<file path="config.mk">
export PLATFORM = ihp-sg13g2
export DESIGN_NAME = overlay_sched_flat
export DESIGN_NICKNAME = d
export VERILOG_FILES = /design/src/rtl/overlay_sched_pkg.sv /design/src/rtl/overlay_sched_if.sv /design/src/rtl/overlay_sched_rr_arbiter.sv /design/src/rtl/overlay_sched.sv /design/src/flat_wrapper.sv
export SDC_FILE = /design/constraint.sdc
export NUM_CORES = 1
export LEC_CHECK = 0
export BUFFER_PORTS_ARGS = -buffer_cell sg13g2_buf_1
export CAP_MARGIN = 15
export CORE_ASPECT_RATIO = 2
export CORE_MARGIN = 20
export CORE_UTILIZATION = 25
export CTS_CLUSTER_SIZE = 7
export DETAILED_ROUTE_END_ITERATION = 6
export PLACE_DENSITY_LB_ADDON = 0.05
export SKIP_LAST_GASP = 1
export SLEW_MARGIN = 25
export SYNTH_ARGS = -nofsm -noshare
export SYNTH_HDL_FRONTEND = slang
export SYNTH_SLANG_ARGS = --single-unit
</file>
<file path="constraint.sdc">
create_clock -name clk_i -period 3.1 [get_ports clk_i]
set_input_delay 0.62 -clock clk_i [delete_from_list [all_inputs] [get_ports clk_i]]
set_output_delay 0.62 -clock clk_i [all_outputs]
set_load 0.1 [all_outputs]
</file>
<file path="src/rtl/overlay_sched_pkg.sv">
// overlay_pkg: shared state encoding and width helpers for the overlay scheduler.
package overlay_pkg;
    typedef enum logic [1:0] {IDLE = 2'd0, RUN = 2'd1, DRAIN = 2'd2} state_t;
    function automatic int id_w(int n);
        return n > 1 ? $clog2(n) : 1;
    endfunction
    function automatic int cnt_w(int d);
        return $clog2(d + 1);
    endfunction
endpackage

</file>
<file path="src/rtl/overlay_sched_if.sv">
// overlay_sched_if: requester and response bundle between requesters and the scheduler.
interface overlay_sched_if #(
    parameter int N_REQ  = 4,
    parameter int DATA_W = 8
);
    logic [N_REQ-1:0]        req_valid_i;
    logic [N_REQ*DATA_W-1:0] req_data_i;
    logic [N_REQ-1:0]        req_ready_o;
    logic [N_REQ-1:0]        rsp_valid_o;
    logic [DATA_W-1:0]       rsp_data_o;
    logic [N_REQ-1:0]        rsp_ready_i;
    modport master (output req_valid_i, req_data_i, rsp_ready_i, input req_ready_o, rsp_valid_o, rsp_data_o);
    modport slave  (input req_valid_i, req_data_i, rsp_ready_i, output req_ready_o, rsp_valid_o, rsp_data_o);
endinterface

</file>
<file path="src/rtl/overlay_sched_rr_arbiter.sv">
// rr_arbiter: round-robin one-hot pick starting at ptr, ptr advances past each accepted grant.
module rr_arbiter import overlay_pkg::*; #(
    parameter int N = 4,
    localparam int IW = id_w(N)
) (
    input  logic         clk_i,
    input  logic         rst_ni,
    input  logic [N-1:0] req,
    input  logic         en,
    output logic [N-1:0] gnt
);
    logic [IW-1:0] ptr, nxt, j;
    // scan downward so the candidate closest to ptr is the last one written
    always_comb begin
        gnt = '0;
        nxt = ptr;
        j = '0;
        for (int k = N - 1; k >= 0; k--) begin
            j = IW'((int'(ptr) + k) % N);
            if (req[j]) begin
                gnt = '0;
                gnt[j] = 1'b1;
                nxt = IW'((int'(ptr) + k + 1) % N);
            end
        end
        if (!en) gnt = '0;
    end
    always_ff @(posedge clk_i or negedge rst_ni)
        if (!rst_ni) ptr <= '0;
        else if (en && |req) ptr <= nxt;
endmodule

</file>
<file path="src/rtl/overlay_sched.sv">
// overlay_sched: shares one DEPTH-stage delay line among N_REQ requesters,
// returning each tagged word on its owner's response port.
module overlay_sched import overlay_pkg::*; #(
    parameter int N_REQ  = 4,
    parameter int DATA_W = 8,
    parameter int DEPTH  = 2,
    localparam int ID_W  = id_w(N_REQ),
    localparam int CNT_W = cnt_w(DEPTH)
) (
    input  logic             clk_i,
    input  logic             rst_ni,
    input  logic             en_i,
    overlay_sched_if.slave   bus,
    output logic             busy_o,
    output logic [CNT_W-1:0] count_o
);
    state_t st;
    logic adv, gok, acc;
    logic [N_REQ-1:0] gnt;
    logic [ID_W-1:0] gid;
    logic [DATA_W-1:0] gdat;
    logic [DEPTH-1:0] vld, vnx;
    logic [ID_W-1:0] ids [DEPTH];
    logic [DATA_W-1:0] dats [DEPTH];
    logic [CNT_W-1:0] cnt_nxt;

    assign adv = !vld[DEPTH-1] || bus.rsp_ready_i[ids[DEPTH-1]];
    assign gok = en_i && adv && st != DRAIN;
    assign acc = |gnt;
    assign bus.req_ready_o = gnt;
    assign bus.rsp_valid_o = vld[DEPTH-1] ? N_REQ'(1) << ids[DEPTH-1] : '0;
    assign bus.rsp_data_o = dats[DEPTH-1];
    assign cnt_nxt = CNT_W'($countones(vnx));

    rr_arbiter #(.N(N_REQ)) u_arb (
        .clk_i (clk_i),
        .rst_ni(rst_ni),
        .req   (bus.req_valid_i),
        .en    (gok),
        .gnt   (gnt)
    );

    always_comb begin
        gid = '0;
        gdat = '0;
        for (int i = 0; i < N_REQ; i++)
            if (gnt[i]) begin
                gid = ID_W'(i);
                gdat = bus.req_data_i[i*DATA_W +: DATA_W];
            end
    end

    for (genvar k = 0; k < DEPTH; k++) begin : g_stg
        logic v_q, v_in;
        logic [ID_W-1:0] id_q, id_in;
        logic [DATA_W-1:0] dat_q, dat_in;
        if (k == 0) begin : g_head
            assign {v_in, id_in, dat_in} = {acc, gid, gdat};
        end else begin : g_body
            assign {v_in, id_in, dat_in} = {vld[k-1], ids[k-1], dats[k-1]};
        end
        assign vnx[k] = adv ? v_in : v_q;
        always_ff @(posedge clk_i or negedge rst_ni)
            if (!rst_ni) {v_q, id_q, dat_q} <= '0;
            else if (adv) {v_q, id_q, dat_q} <= {v_in, id_in, dat_in};
        assign {vld[k], ids[k], dats[k]} = {v_q, id_q, dat_q};
    end

    always_ff @(posedge clk_i or negedge rst_ni)
        if (!rst_ni) begin
            st <= IDLE;
            count_o <= '0;
            busy_o <= 1'b0;
        end else begin
            count_o <= cnt_nxt;
            busy_o <= |vnx;
            unique case (st)
                IDLE:    if (acc) st <= RUN;
                RUN:     if (!en_i) st <= DRAIN;
                         else if (cnt_nxt == '0 && !acc) st <= IDLE;
                DRAIN:   if (cnt_nxt == '0) st <= IDLE;
                default: st <= IDLE;
            endcase
        end
endmodule

</file>
<file path="src/flat_wrapper.sv">
// flat-port wrapper written by rule: the top's interface ports become plain ports
module overlay_sched_flat import overlay_pkg::*;
#(
    parameter int N_REQ  = 4,
    parameter int DATA_W = 8,
    parameter int DEPTH  = 2,
    localparam int ID_W  = id_w(N_REQ),
    localparam int CNT_W = cnt_w(DEPTH)
)
  (clk_i, rst_ni, en_i, busy_o, count_o, bus_req_valid_i, bus_req_data_i, bus_rsp_ready_i, bus_req_ready_o, bus_rsp_valid_o, bus_rsp_data_o);
  overlay_sched_if #(.N_REQ(N_REQ), .DATA_W(DATA_W)) bus_i ();
  input  logic clk_i;
  input  logic rst_ni;
  input  logic en_i;
  output logic busy_o;
  output logic [CNT_W-1:0] count_o;
  input wire logic [$bits(bus_i.req_valid_i)-1:0] bus_req_valid_i;
  input wire logic [$bits(bus_i.req_data_i)-1:0] bus_req_data_i;
  input wire logic [$bits(bus_i.rsp_ready_i)-1:0] bus_rsp_ready_i;
  output wire logic [$bits(bus_i.req_ready_o)-1:0] bus_req_ready_o;
  output wire logic [$bits(bus_i.rsp_valid_o)-1:0] bus_rsp_valid_o;
  output wire logic [$bits(bus_i.rsp_data_o)-1:0] bus_rsp_data_o;
  assign bus_i.req_valid_i = bus_req_valid_i;
  assign bus_i.req_data_i = bus_req_data_i;
  assign bus_i.rsp_ready_i = bus_rsp_ready_i;
  assign bus_req_ready_o = bus_i.req_ready_o;
  assign bus_rsp_valid_o = bus_i.rsp_valid_o;
  assign bus_rsp_data_o = bus_i.rsp_data_o;
  overlay_sched #(.N_REQ(N_REQ), .DATA_W(DATA_W), .DEPTH(DEPTH)) u_core (.clk_i(clk_i), .rst_ni(rst_ni), .en_i(en_i), .bus(bus_i), .busy_o(busy_o), .count_o(count_o));
endmodule
</file>
Word-level counts from Yosys, hierarchy flattened
Cells that the tools add are included.

storage, ports and cells
  register bits after elaboration = 29
  logic and storage cells = 94

operators by class
  add/sub/neg operators = 7
  magnitude comparators = 9
  equality and inequality tests = 6
  shift-type cells = 1
  mux-type cells = 42
  reductions and logical operators = 19

operators by type and width
  kind                 number
  $mux 8               4
  $mux 4               6
  $mux 2               10
  $lt 2x3->1 const B   5
  $mux 1               12
  $bmux 1 s2           5
  $add 2x2->2 const B  4
  $demux 1 s2          4
  $ge 2x1->1 const B   4
  $logic_and 1x1->1    8
  $reduce_or 4->1      2
  $pmux 2 s3           1
  $add 2x1->2 const B  2
  $logic_not 2->1      2
  $ne 2x1->1 const B   2
  $reduce_bool 4->1    1
  $shl 1x2->4 const A  1
  $ne 3x2->1 const B   1
  $reduce_and 3->1     1
  $add 1x1->2          1
  $eq 2x1->1 const B   1
  $eq 2x2->1 const B   1
  $logic_not 1->1      2
  $ne 2x2->1 const B   1
  3 further kinds      3

Depth between registers and ports, before layout
Gate-level depths: netlist of the first run.

  depth after elaboration = 18
  gate-level depth with buffers = 8
  depth with buffers taken out = 6

Hierarchy
From an unflattened synthesis of the first run, not the netlist that was laid out.

unflattened totals
  cells, all modules = 180
  area, all modules = 3082.3 µm²

modules (own cells, without submodules)
  module         times used  cells an instance  area each (µm²)  seq. area each (µm²)
  overlay_sched  1           134                2572.5           1322.7
  rr_arbiter     1           46                 509.8            98.0

Least setup slack after synthesis of the first run
No wires, ideal clock.

  path type = input -> output
  start point = input port bus_req_valid_i[0]
  end point = output port bus_req_ready_o[1]
  arrival time = 1.759 ns
  data required time = 2.480 ns
  setup slack = 0.721 ns
  stages = 4
  cell sequence = buf_8 o21ai_1 nand4_1 nor4_2

between the ends
  cells in the longest elaborated chain, start to end = 7
  elaborated cells between the ends (all ways) = 13
  those cells by class = mux: 13

ends and longest elaborated chain
  what                          RTL line                        text
  from (decl)                   flat_wrapper.sv:17              input wire logic [$bits(bus_i.req_valid_i)-1:0] bus_req_valid_i;
  $bmux 1 s2                    overlay_sched_rr_arbiter.sv:20  if (req[j]) begin
  $mux 1 (implied by the code)  overlay_sched_rr_arbiter.sv:20
  $mux 4 (3 in a row)           overlay_sched_rr_arbiter.sv:20
  $mux 4 (*)                    overlay_sched_rr_arbiter.sv:20
  $mux 4 (*)                    overlay_sched_rr_arbiter.sv:26  if (!en) gnt = '0;
  to (decl)                     flat_wrapper.sv:20              output wire logic [$bits(bus_i.req_ready_o)-1:0] bus_req_ready_o;

Mark *: on every way between the ends. The rest lies on a longest branch, timed or not. The select of a mux whose other input is x is not followed.

Worst setup path in the final report of the first run
  start point = input port bus_rsp_ready_i[0]
  end point = output port bus_req_ready_o[3]

between the ends
  cells in the longest elaborated chain, start to end = 6

ends and longest elaborated chain
  what                            RTL line                        text
  from (decl)                     flat_wrapper.sv:19              input wire logic [$bits(bus_i.rsp_ready_i)-1:0] bus_rsp_ready_i;
  $bmux 1 s2                      overlay_sched.sv:27             assign adv = !vld[DEPTH-1] || bus.rsp_ready_i[ids[DEPTH-1]];
  $mux 1 (implied by the code)    overlay_sched.sv:27
  $logic_or 1x1->1                overlay_sched.sv:27
  $logic_and 1x1->1 (2 in a row)  overlay_sched.sv:28             assign gok = en_i && adv && st != DRAIN;
  $mux 4                          overlay_sched_rr_arbiter.sv:26

No other way between the ends. The select of a mux whose other input is x is not followed.

==> results of run 1 <==
-- cell families after synthesis --
| logic type | after synthesis | synth area share (%) |
|---|---|---|
| muxes | 12 | 7.19 |
| buffers and inverters | 15 | 5.69 |
| and+or+nand+nor | 91 | 27.3 |
| DFF | 29 | 46.9 |
| xor gates and xnor gates | 2 | 0.959 |
| AOI/OAI and AO/OA | 33 | 12.0 |
-- worst register-to-register path, stage by stage, from the launching register on --
cell and delay [ns]:
dfrbpq_1 0.24, mux2_1 0.19, nor2_1 0.14, or2_1 0.19, buf_1 0.19, buf_1 0.17
buf_1 0.23, nor2_1 0.11, xnor2_1 0.11
-- cell usage in the layout, fill, tap and decap left out, types with 2 or more instances in the layout --
| cell type | count |
|---|---|
| inv_1 | 10 |
| or2_1 | 10 |
| o21ai_1 | 10 |
| nor2_1 | 24 |
| xnor2_1 | 2 |
| nor3_1 | 2 |
| and2_1 | 2 |
| nand2b_1 | 6 |
| buf_1 | 74 |
| nand3b_1 | 9 |
| dfrbpq_1 | 29 |
| buf_8 | 9 |
| a21o_1 | 5 |
| nand2_1 | 17 |
| mux2_1 | 12 |
| or2_2 | 2 |
| nand3_1 | 11 |
| a21oi_1 | 9 |
| a221oi_1 | 8 |
-- how the worst min path moves through the flow --
stage | to | slack, ns
3_5_place_dp | u_core.st[0] | 0.28
5_1_grt | u_core.g_stg[1].id_q[1] | 0.31
3_3_place_gp | u_core.st[0] | 0.28
6_report | u_core.st[0] | 0.29
4_1_cts | u_core.st[0] | 0.29
2_1_floorplan | u_core.st[0] | 0.26
-- state kept, by name (all words and copies together) (netlist names) --
signal and flops:
u_core.g_stg.id_q 4, u_core.g_stg.dat_q 8, u_core.st 2, u_core.g_stg.v_q 2, u_core.u_arb.ptr 2, u_core.count_o 2
u_core.busy_o 1, u_core.bus.rsp_data_o 8
-- routing by layer --
| metal | vias to the layer above | GRT usage [%] | routed length [µm] |
|---|---|---|---|
| Metal4 | 0 | 0 | 165 |
| Metal1 | 817 | - | - |
| Metal3 | 23 | 7.43 | 3470 |
| Metal5 | - | 0 | 0 |
| Metal2 | 676 | 13.6 | 4460 |
-- area by class of cell --
class	count	area (µm²)
clock buffers	9	212
clock inverters	3	16.3
fillers	829	8020
inverters	7	38.1
multi-input cells	138	1440
flip-flops and latches	29	1420
repair buffers	75	546
-- through the flow --
| stage | power (µW) | std cells |
|---|---|---|
| 2_1_floorplan | 1450 | 182 |
| 3_3_place_gp | 1630 | 249 |
| 3_5_place_dp | 1630 | 249 |
| 4_1_cts | 1960 | 261 |
| 5_1_grt | 2040 | 261 |
| 6_report | 1930 | 261 |
-- power by group through the flow --
stage	clock (µW)	sequential (µW)	combinational, µW
floorplan	0	1010	443
global placement	0	816	817
detailed placement	0	814	812
CTS	338	812	811
global route	353	824	868
finish	330	808	795
==> key figures, run 1 <==
Die
  • I/O pin count: 62
  • N_taps: 0
  • Core ar.: around 12000 µm²
  • Initial Util: roughly 26%
  • Die X: 118 µm
  • Site Rows: 40
  • Die area: 23100 µm²
  • Die height: 196 µm

Cells and area
  • Share of cells above drive strength 1: between 5 and 6%
  • Post-route cell area: around 3700 µm²
  • Final nets: 303
  • Ant diodes: 0
  • Fin util: between 30% and 40%
  • Area Growth Syn to Fin: 21.2%

Min path
  • Hold wc startpoint: u_core.st[1]
  • Hold Path Stages: 1
  • Worst hold path class: reg -> reg

Logic synthesis
  • Avg Inst Size Synth: 16.6 µm²
  • FF+latch count, synth: 29
  • Mapped cell area: 3030 µm²
  • Syn_nets: 225
  • Cell variety after synth: 30
  • Synth top cells by count: dfrbpq_1, nor2_1, nand2_1
  • Seq/Total Area, Yosys: 46.9%
  • Yosys top cell area share: between 40 and 50%
  • Synth top area cells: dfrbpq_1, mux2_1, nor2_1
  • Dominant synthesized flop cell: dfrbpq_1
  • Post-synth top area cell: dfrbpq_1
  • Most common cell in the netlist: dfrbpq_1
  • Number of synthesis warnings: 1
  • Post-Synthesis Cells: approximately 180

Clocking
  • Post-CTS Hold Fix Bufs: 0
  • Post_cts resized: 0
  • CTS Buf Count: 9
  • Post-CTS setup buffer count: 0
  • Clock root buffer: buf_8
  • Max Buffers Root-to-Sink: 2
  • Worst skew pair latency: 0.17 ns
  • CTS tree: built
  • Clk slew on worst S/H paths: 0.02 ns
  • H-tree lvl count: 3
  • Clock net sink count: 29

Worst setup path
  • CP Launch Type: input pin
  • Worst Path Max Fanout: 7
  • Worst R2R Setup Slack: 1.40 ns
  • Crit path max-delay cell type: buf_1
  • Worst EP arrival: between 1.5 and 2 ns
  • Crit path buffers/inverters: 2
  • Cell chain of the critical path: buf_1, mux2_1, nor2_1, nor2_1, nand2b_1, nor2_1, buf_1
  • Max stage delay on crit path: 0.36 ns
  • Worst R2R End: u_core.count_o[0]
  • Stages on worst setup path: 7
  • Worst r2r path cells: 8
  • Kind of critical path: in -> out
  • Most used cell, CP: nor2_1
  • CP endpoint kind: output port
  • WP data required: 2.48 ns
  • R2r startpoint: u_core.g_stg[1].id_q[1]
  • Top delay family on crit path: simple AND/OR/NAND/NOR gates
  • Setup crit end: bus_req_ready_o[3]
  • Crit. Startpoint: bus_rsp_ready_i[0]

Timing
  • Worst hold slack: 0.288 ns
  • Max-fanout violation count: 0
  • Final Hold Vio Count: 0
  • Fin crit period: 2.40 ns
  • Fmax: 0.417 GHz
  • Relative slew slack: 79.5%
  • Finish-stage setup viols: 0
  • RSZ-0062 raised after global routing: false
  • Final slew viol count: 0
  • Final setup TNS: 0 ns
  • Final Cycle Share: a little under 80%
  • Setup ws final: 0.703 ns
  • Clock skew: 0.00203 ns
  • Tightest Pin Transition: around 0.5 ns

Place
  • Pre-CTS setup slack: ~0.7 ns
  • Routability cong.: 0.546
  • Buffers on Ports: 61
  • Placed Area: 3440 µm²
  • Detailed Place HPWL: 6780 µm

Detailed routing
  • Drt wl/cell: 31.0 µm
  • Post-route ant nets: 0
  • Via count: 1516
  • Initial DRC count: 63
  • Drt drc: 0
  • DR pass1 iterations: 4
  • Vias per cell: about 5.8
  • Detailed Route WL: 8100 µm

Power and ir drop
  • Lkg Pwr: between 0.5 and 0.6 µW
  • Internal power: 1200 µW
  • Sw frac: 37.8%
  • Worst vdd ir: 0.00130 V
  • Pwr dens: 527 nW/µm²
  • Clock Power Share: 17.1%
  • Reg power frac: approximately two fifths
  • Switching power: 730 µW
  • Comb power frac: 41.1%

Global route
  • All-Layer GR Usage: 5.06%
  • Vias in the first global route: approximately 1600
  • First-pass GRT wire length: 12000 µm
  • Largest net degree at the start of global routing: 9
  • Grt total ovfl: 0
  • Initial antenna violation count: 0

Status
  • Status: finished clean

Job
  • Max cap viols: 0
No activity file was read; power rests on OpenSTA's default activity.
==> inputs of run 2 (changes only) <==
==> constraint.sdc (replaced) <==
create_clock -name clk_i -period 2.4 [get_ports clk_i]
set_input_delay 0.48 -clock clk_i [delete_from_list [all_inputs] [get_ports clk_i]]
set_output_delay 0.48 -clock clk_i [all_outputs]
set_load 0.1 [all_outputs]
==> run 2 against run 1 <==
Worst setup slack lost 0.19 ns; clock-buffer cell count is the same; sequential share of layout area is 0.40 points lower; global-route usage is 0.32 points higher; die area unchanged; sequential power up 30%; flip-flop and latch count is the same; first-iteration DRC count rose by 54%; critical path depth is 1 lower; via count rose by 4.0%; total power increased by 31%.
==> key figures, run 2 (synthesized netlist as in run 1, its figures left out) <==
Status
  • Status: finished clean (unchanged)

Place
  • Buffers on Ports: 61 (unchanged)
  • Placed cells: 250 (was 249)
  • Detailed Place HPWL: 7160 µm (was 6780 µm)
  • Routability cong.: 0.548 (was 0.546)
  • Pre-CTS setup slack: 0.498 ns (was 0.707 ns)

Detailed routing
  • Initial DRC count: 97 (was 63)
  • Drt drc: 0 (unchanged)
  • Drt wl/cell: 32.6 µm (was 31.0 µm)
  • Vias per cell: 6.02 (was 5.81)
  • Via count: 1577 (was 1516)
  • Post-route ant nets: 0 (unchanged)
  • Detailed Route WL: 8540 µm (was 8100 µm)
  • DR pass1 iterations: 4 (unchanged)

Timing
  • Fin crit period: roughly 1.9 ns
  • RSZ-0062 raised after global routing: false (unchanged)
  • Setup ws final: 0.510 ns (was 0.703 ns)
  • Final slew viol count: 0 (unchanged)
  • Tightest Pin Transition: 0.439 ns (was 0.515 ns)
  • Worst hold slack: 0.283 ns (was 0.288 ns)
  • Finish-stage setup viols: 0 (unchanged)
  • Max-fanout violation count: 0 (unchanged)
  • Relative slew slack: 82.5% (was 79.5%)
  • Clock skew: 0.00352 ns (was 0.00203 ns)
  • Final setup TNS: 0 ns (unchanged)
  • Fmax: approximately 0.53 GHz
  • Final Cycle Share: between 70% and 80%
  • Final Hold Vio Count: 0 (unchanged)

Worst setup path
  • Worst R2R Setup Slack: 0.90 ns (was 1.40 ns)
  • R2r startpoint: u_core.g_stg[1].id_q[1] (unchanged)
  • Max stage delay on crit path: 0.26 ns (was 0.36 ns)
  • CP endpoint kind: output port (unchanged)
  • Worst EP arrival: 1.41 ns (was 1.78 ns)
  • Cell chain of the critical path: buf_1, buf_1, o21ai_1, nand4_1, nor4_2, buf_2 (was buf_1, mux2_1, nor2_1, nor2_1, nand2b_1, nor2_1, buf_1)
  • Most used cell, CP: buf_1 (was nor2_1)
  • Top delay family on crit path: buffers and inverters (was simple AND/OR/NAND/NOR gates)
  • Worst Path Max Fanout: 6 (was 7)
  • Crit path max-delay cell type: buf_2 (was buf_1)
  • WP data required: 1.92 ns (was 2.48 ns)
  • Kind of critical path: in -> out (unchanged)
  • Worst r2r path cells: 7 (was 8)
  • Worst R2R End: u_core.g_stg[0].dat_q[3] (was u_core.count_o[0])
  • Crit path buffers/inverters: 3 (was 2)
  • CP Launch Type: input pin (unchanged)

Cells and area
  • Ant diodes: 0 (unchanged)
  • Layout Cells excl Fill: 262 (was 261)
  • Commonest non-fill, non-tap cell in the layout: buf_1 (unchanged)
  • Share of cells above drive strength 1: 6.87% (was 5.75%)
  • Filler cell count in the final layout: 824 (was 829)
  • Highest-count cells in the layout ignoring fill and taps: buf_1, dfrbpq_1, nor2_1 (unchanged)
  • Final nets: 304 (was 303)
  • Area Growth Syn to Fin: 22.4% (was 21.2%)

Power and ir drop
  • Worst vdd ir: 0.00536 V (was 0.00130 V)
  • Pwr dens: 681 nW/µm² (was 527 nW/µm²)
  • Tot Pwr: 2530 µW (was 1930 µW)
  • Lkg Pwr: 0.508 µW (was 0.507 µW)

Clocking
  • Post-CTS setup buffer count: 0 (unchanged)
  • Max Buffers Root-to-Sink: 2 (unchanged)
  • Post_cts resized: 0 (unchanged)
  • CTS Buf Count: 9 (unchanged)
  • Post-CTS Hold Fix Bufs: 0 (unchanged)
  • Clock root buffer: buf_8 (unchanged)
  • Clock net sink count: 29 (unchanged)
  • Worst skew pair latency: 0.17 ns (about the same)
  • Clk slew on worst S/H paths: 0.03 ns (was 0.02 ns)
  • H-tree lvl count: 3 (unchanged)
  • CTS tree: built (unchanged)

Min path
  • Hold wc startpoint: u_core.g_stg[0].id_q[1] (was u_core.st[1])
  • Hold Path Stages: 2 (was 1)
  • Worst hold path endpoint: u_core.g_stg[1].id_q[1] (was u_core.st[0])
  • Worst hold path class: reg -> reg (unchanged)

Die
  • I/O pin count: 62 (unchanged)
  • Die area: 23100 µm² (unchanged)
  • Die X: 118 µm (unchanged)
  • N_taps: 0 (unchanged)
  • Initial Util: 25.9% (unchanged)
  • Site Rows: 40 (unchanged)
  • Die height: 196 µm (unchanged)
  • Core ar.: 11700 µm² (unchanged)

Global route
  • Vias in the first global route: 1650 (was 1592)
  • Grt total ovfl: 0 (unchanged)
  • Initial antenna violation count: 0 (unchanged)
  • All-Layer GR Usage: 5.38% (was 5.06%)
  • Largest net degree at the start of global routing: 9 (unchanged)
  • First-pass GRT wire length: 12700 µm (was 12000 µm)

Job
  • Max cap viols: 0 (unchanged)
run 2: metal layers:
layer	GRT usage (%)	wire (µm)
Metal2	15.1	4980
Metal5	0	0
Metal4	0	73
Metal3	7.38	3480
run 2: stage by stage:
step	utilization (%)	area (µm²)
floorplan	-	3030
global placement	29.8	3480
detailed placement	29.8	3480
CTS	31.7	3710
global route	31.7	3710
finish	31.7	3710
run 2: final cells by class:
class                           instances  area, µm²  share of cell area, %
Timing Repair Buffer                   76        584                   15.8
Sequential cell                        29       1420                   38.3
Clock buffer                            9        212                   5.73
Inverter                                7       38.1                   1.03
Multi-Input combinational cell        138       1440                   38.7
Clock inverter                          3       16.3                  0.441
run 2: worst max path at each step:
| stage | cells after the start | slack [ns] | end | start |
|---|---|---|---|---|
| after floorplan | 7 | 0.22 | u_core.g_stg[0].dat_q[0] | bus_req_valid_i[0] |
| after global placement | 6 | 0.50 | bus_req_ready_o[1] | bus_req_valid_i[3] |
| after detailed placement | 6 | 0.50 | bus_req_ready_o[1] | bus_req_valid_i[3] |
| after CTS | 6 | 0.49 | bus_req_ready_o[1] | bus_req_valid_i[3] |
| after global routing | 6 | 0.42 | bus_req_ready_o[1] | bus_req_valid_i[3] |
| final | 6 | 0.51 | bus_req_ready_o[1] | bus_req_valid_i[3] |
run 2: power breakdown:
part	switching (µW)	total, µW	internal (µW)
Sequential	79.8	1050	967
Combinational	730	1050	318
Clock	153	432	278
Total	963	2530	1560
run 2: worst register-to-register path, stage delays in order, from the launching register on:
cell	delay (ns)
dfrbpq_1	0.23
mux2_1	0.19
nor2_1	0.14
or2_1	0.30
buf_1	0.25
a221oi_1	0.10
or2_1	0.13
nand3_1	0.03
==> inputs of run 3 (changes only) <==
==> constraint.sdc (replaced) <==
create_clock -name clk_i -period 1.6 [get_ports clk_i]
set_input_delay 0.32 -clock clk_i [delete_from_list [all_inputs] [get_ports clk_i]]
set_output_delay 0.32 -clock clk_i [all_outputs]
set_load 0.1 [all_outputs]
==> run 3 against run 2 <==
Non-clock buffer count rose by 8; largest power group is now combinational logic; global-route usage fell by 0.20 points; first-iteration DRC count fell by 3.1%; total power rose by 53%.
==> key figures, run 3 (synthesized netlist as in run 1, its figures left out) <==
Die
  • Die height: 196 µm (unchanged)
  • Die X: 118 µm (unchanged)
  • Core ar.: 11700 µm² (unchanged)
  • Die area: 23100 µm² (unchanged)
  • I/O pin count: 62 (unchanged)
  • Site Rows: 40 (unchanged)
  • Initial Util: 25.9% (unchanged)
  • N_taps: 0 (unchanged)

Worst setup path
  • Max stage delay on crit path: 0.17 ns (was 0.26 ns)
  • Crit. Startpoint: bus_req_valid_i[3] (unchanged)
  • WP data required: 1.28 ns (was 1.92 ns)
  • Worst EP arrival: 1.18 ns (was 1.41 ns)
  • Worst Path Max Fanout: 7 (was 6)
  • Kind of critical path: in -> out (unchanged)
  • CP Launch Type: input pin (unchanged)
  • Crit path max-delay cell type: buf_1 (was buf_2)
  • Crit path buffers/inverters: 3 (unchanged)
  • Top delay family on crit path: buffers and inverters (unchanged)
  • Most used cell, CP: buf_1 (unchanged)
  • Cell chain of the critical path: buf_1, o21ai_1, nand4_1, nor4_2, buf_1, buf_8 (was buf_1, buf_1, o21ai_1, nand4_1, nor4_2, buf_2)
  • CP endpoint kind: output port (unchanged)
  • R2r startpoint: u_core.g_stg[1].id_q[1] (unchanged)

Clocking
  • Worst skew pair latency: 0.17 ns (about the same)
  • Clock root buffer: buf_8 (unchanged)
  • H-tree lvl count: 3 (unchanged)
  • Clock net sink count: 29 (unchanged)
  • Max Buffers Root-to-Sink: 2 (unchanged)
  • CTS tree: built (unchanged)
  • Clk slew on worst S/H paths: 0.02 ns (was 0.03 ns)
  • CTS Buf Count: 9 (unchanged)

Detailed routing
  • Initial DRC count: 94 (was 97)
  • Via count: 1584 (was 1577)
  • Drt drc: 0 (unchanged)
  • Detailed Route WL: 8330 µm (was 8540 µm)
  • Post-route ant nets: 0 (unchanged)
  • Vias per cell: 5.87 (was 6.02)
  • DR pass1 iterations: 4 (unchanged)
  • Drt wl/cell: 30.9 µm (was 32.6 µm)

Min path
  • Worst hold path class: reg -> reg (unchanged)
  • Hold wc startpoint: u_core.st[1] (was u_core.g_stg[0].id_q[1])

Timing
  • Relative slew slack: 82.3% (was 82.5%)
  • Final slew viol count: 0 (unchanged)
  • Fin crit period: around 1.5 ns
  • Final Cycle Share: between 90 and 100%
  • Final Hold Vio Count: 0 (unchanged)
  • Finish-stage setup viols: 0 (unchanged)
  • Fmax: 0.665 GHz
  • Clock skew: 0.00175 ns (was 0.00352 ns)
  • Max-fanout violation count: 0 (unchanged)
  • RSZ-0062 raised after global routing: false (unchanged)
  • Tightest Pin Transition: 0.443 ns (was 0.439 ns)

Place
  • Buffers on Ports: 61 (unchanged)
  • Routability cong.: 0.558 (was 0.548)
  • Placed cells: 258 (was 250)
  • Placed Area: 3620 µm² (was 3480 µm²)
  • Detailed Place HPWL: 7010 µm (was 7160 µm)

Cells and area
  • Area Growth Syn to Fin: 27.1% (was 22.4%)
  • Final nets: 312 (was 304)
  • Filler cell count in the final layout: 813 (was 824)
  • Highest-count cells in the layout ignoring fill and taps: buf_1, dfrbpq_1, nor2_1 (unchanged)
  • Multi-input logic area: 1450 µm² (was 1440 µm²)
  • Commonest non-fill, non-tap cell in the layout: buf_1 (unchanged)
  • Layout Cells excl Fill: 270 (was 262)
  • Post-route cell area: 3850 µm² (was 3710 µm²)
  • FF/Latch Area: 1420 µm² (unchanged)
  • Ant diodes: 0 (unchanged)
  • Share of cells above drive strength 1: 11.1% (was 6.87%)

Global route
  • Vias in the first global route: 1722 (was 1650)
  • All-Layer GR Usage: 5.18% (was 5.38%)
  • Largest net degree at the start of global routing: 9 (unchanged)
  • Initial antenna violation count: 0 (unchanged)
  • Grt total ovfl: 0 (unchanged)
  • First-pass GRT wire length: 12400 µm (was 12700 µm)

Job
  • Max cap viols: 0 (unchanged)

Power and ir drop
  • Worst vdd ir: 0.00452 V (was 0.00536 V)
  • Tot Pwr: 3860 µW (was 2530 µW)
  • Lkg Pwr: 0.501 µW (was 0.508 µW)
  • Pwr dens: 1000 nW/µm² (was 681 nW/µm²)

Status
  • Status: finished clean (unchanged)
## run 3: cell count changes in the layout (fill, tap and decap cells not counted)
| cell | delta |
|---|---|
| buf_2 | +5 |
| nor2_2 | +2 |
| a21oi_2 | +2 |
| buf_4 | -1 |
| a21oi_1 | -2 |
| nor2_1 | -2 |
| buf_8 | +4 |
## run 3: metrics by stage
stage / worst slack [ns] / util [%] / hold slack (ns) / TNS, ns
2_1_floorplan: -0.362 / - / 0.259 / -2.99
3_3_place_gp: 0.0817 / 31.0 / 0.284 / 0
3_5_place_dp: 0.0948 / 31.0 / 0.290 / 0
4_1_cts: 0.0877 / 32.9 / 0.299 / 0
5_1_grt: 0.00576 / 33.0 / 0.316 / 0
6_report: 0.0968 / 33.0 / 0.289 / 0
## run 3: metal layers
metal	vias to the layer above	wire length (µm)	track usage [%]
Metal5	-	0	0
Metal4	0	144	0
Metal3	21	3680	8.01
Metal2	730	4510	13.3
Metal1	833	-	-
## run 3: where the power goes
part | internal (µW) | switching (µW)
logic | 545 | 1110
registers | 1450 | 123
clock network | 417 | 218
## run 3: worst paths after layout
check,to,slack [ns],cells past startpoint
hold / removal,u_core.st[0],0.29,1
setup reg to reg,u_core.g_stg[0].dat_q[6],0.24,8
min in group asynchronous,u_core.bus.rsp_data_o[3],0.49,1
max in group asynchronous,u_core.bus.rsp_data_o[4],0.81,2
hold reg to reg,u_core.st[0],0.29,1
setup / recovery,bus_req_ready_o[1],0.1,6
## run 3: layout make-up
cell class / count / share of cell area [%]
multi-input cells: 138 / 37.7
repair buffers: 84 / 18.4
flip-flops and latches: 29 / 36.9
inverters: 7 / 0.990
clock buffers: 9 / 5.51
clock inverters: 3 / 0.424
## run 3: what timing repair did
action / 4_1_cts / 5_1_grt
endpoints found under the hold margin: 0 / 0
hold buffers: 0 / 0
resized for setup: 0 / 1
endpoints found under the setup margin: 0 / 1
setup buffers: 0 / 0
## run 3: worst register-to-register path: stages, from the launching register on
cell and delay, ns:
dfrbpq_1 0.23, mux2_1 0.18, nor2_1 0.17, or2_1 0.17, buf_2 0.13, buf_2 0.15, a221oi_1 0.06, or2_1 0.12
nand3_1 0.03
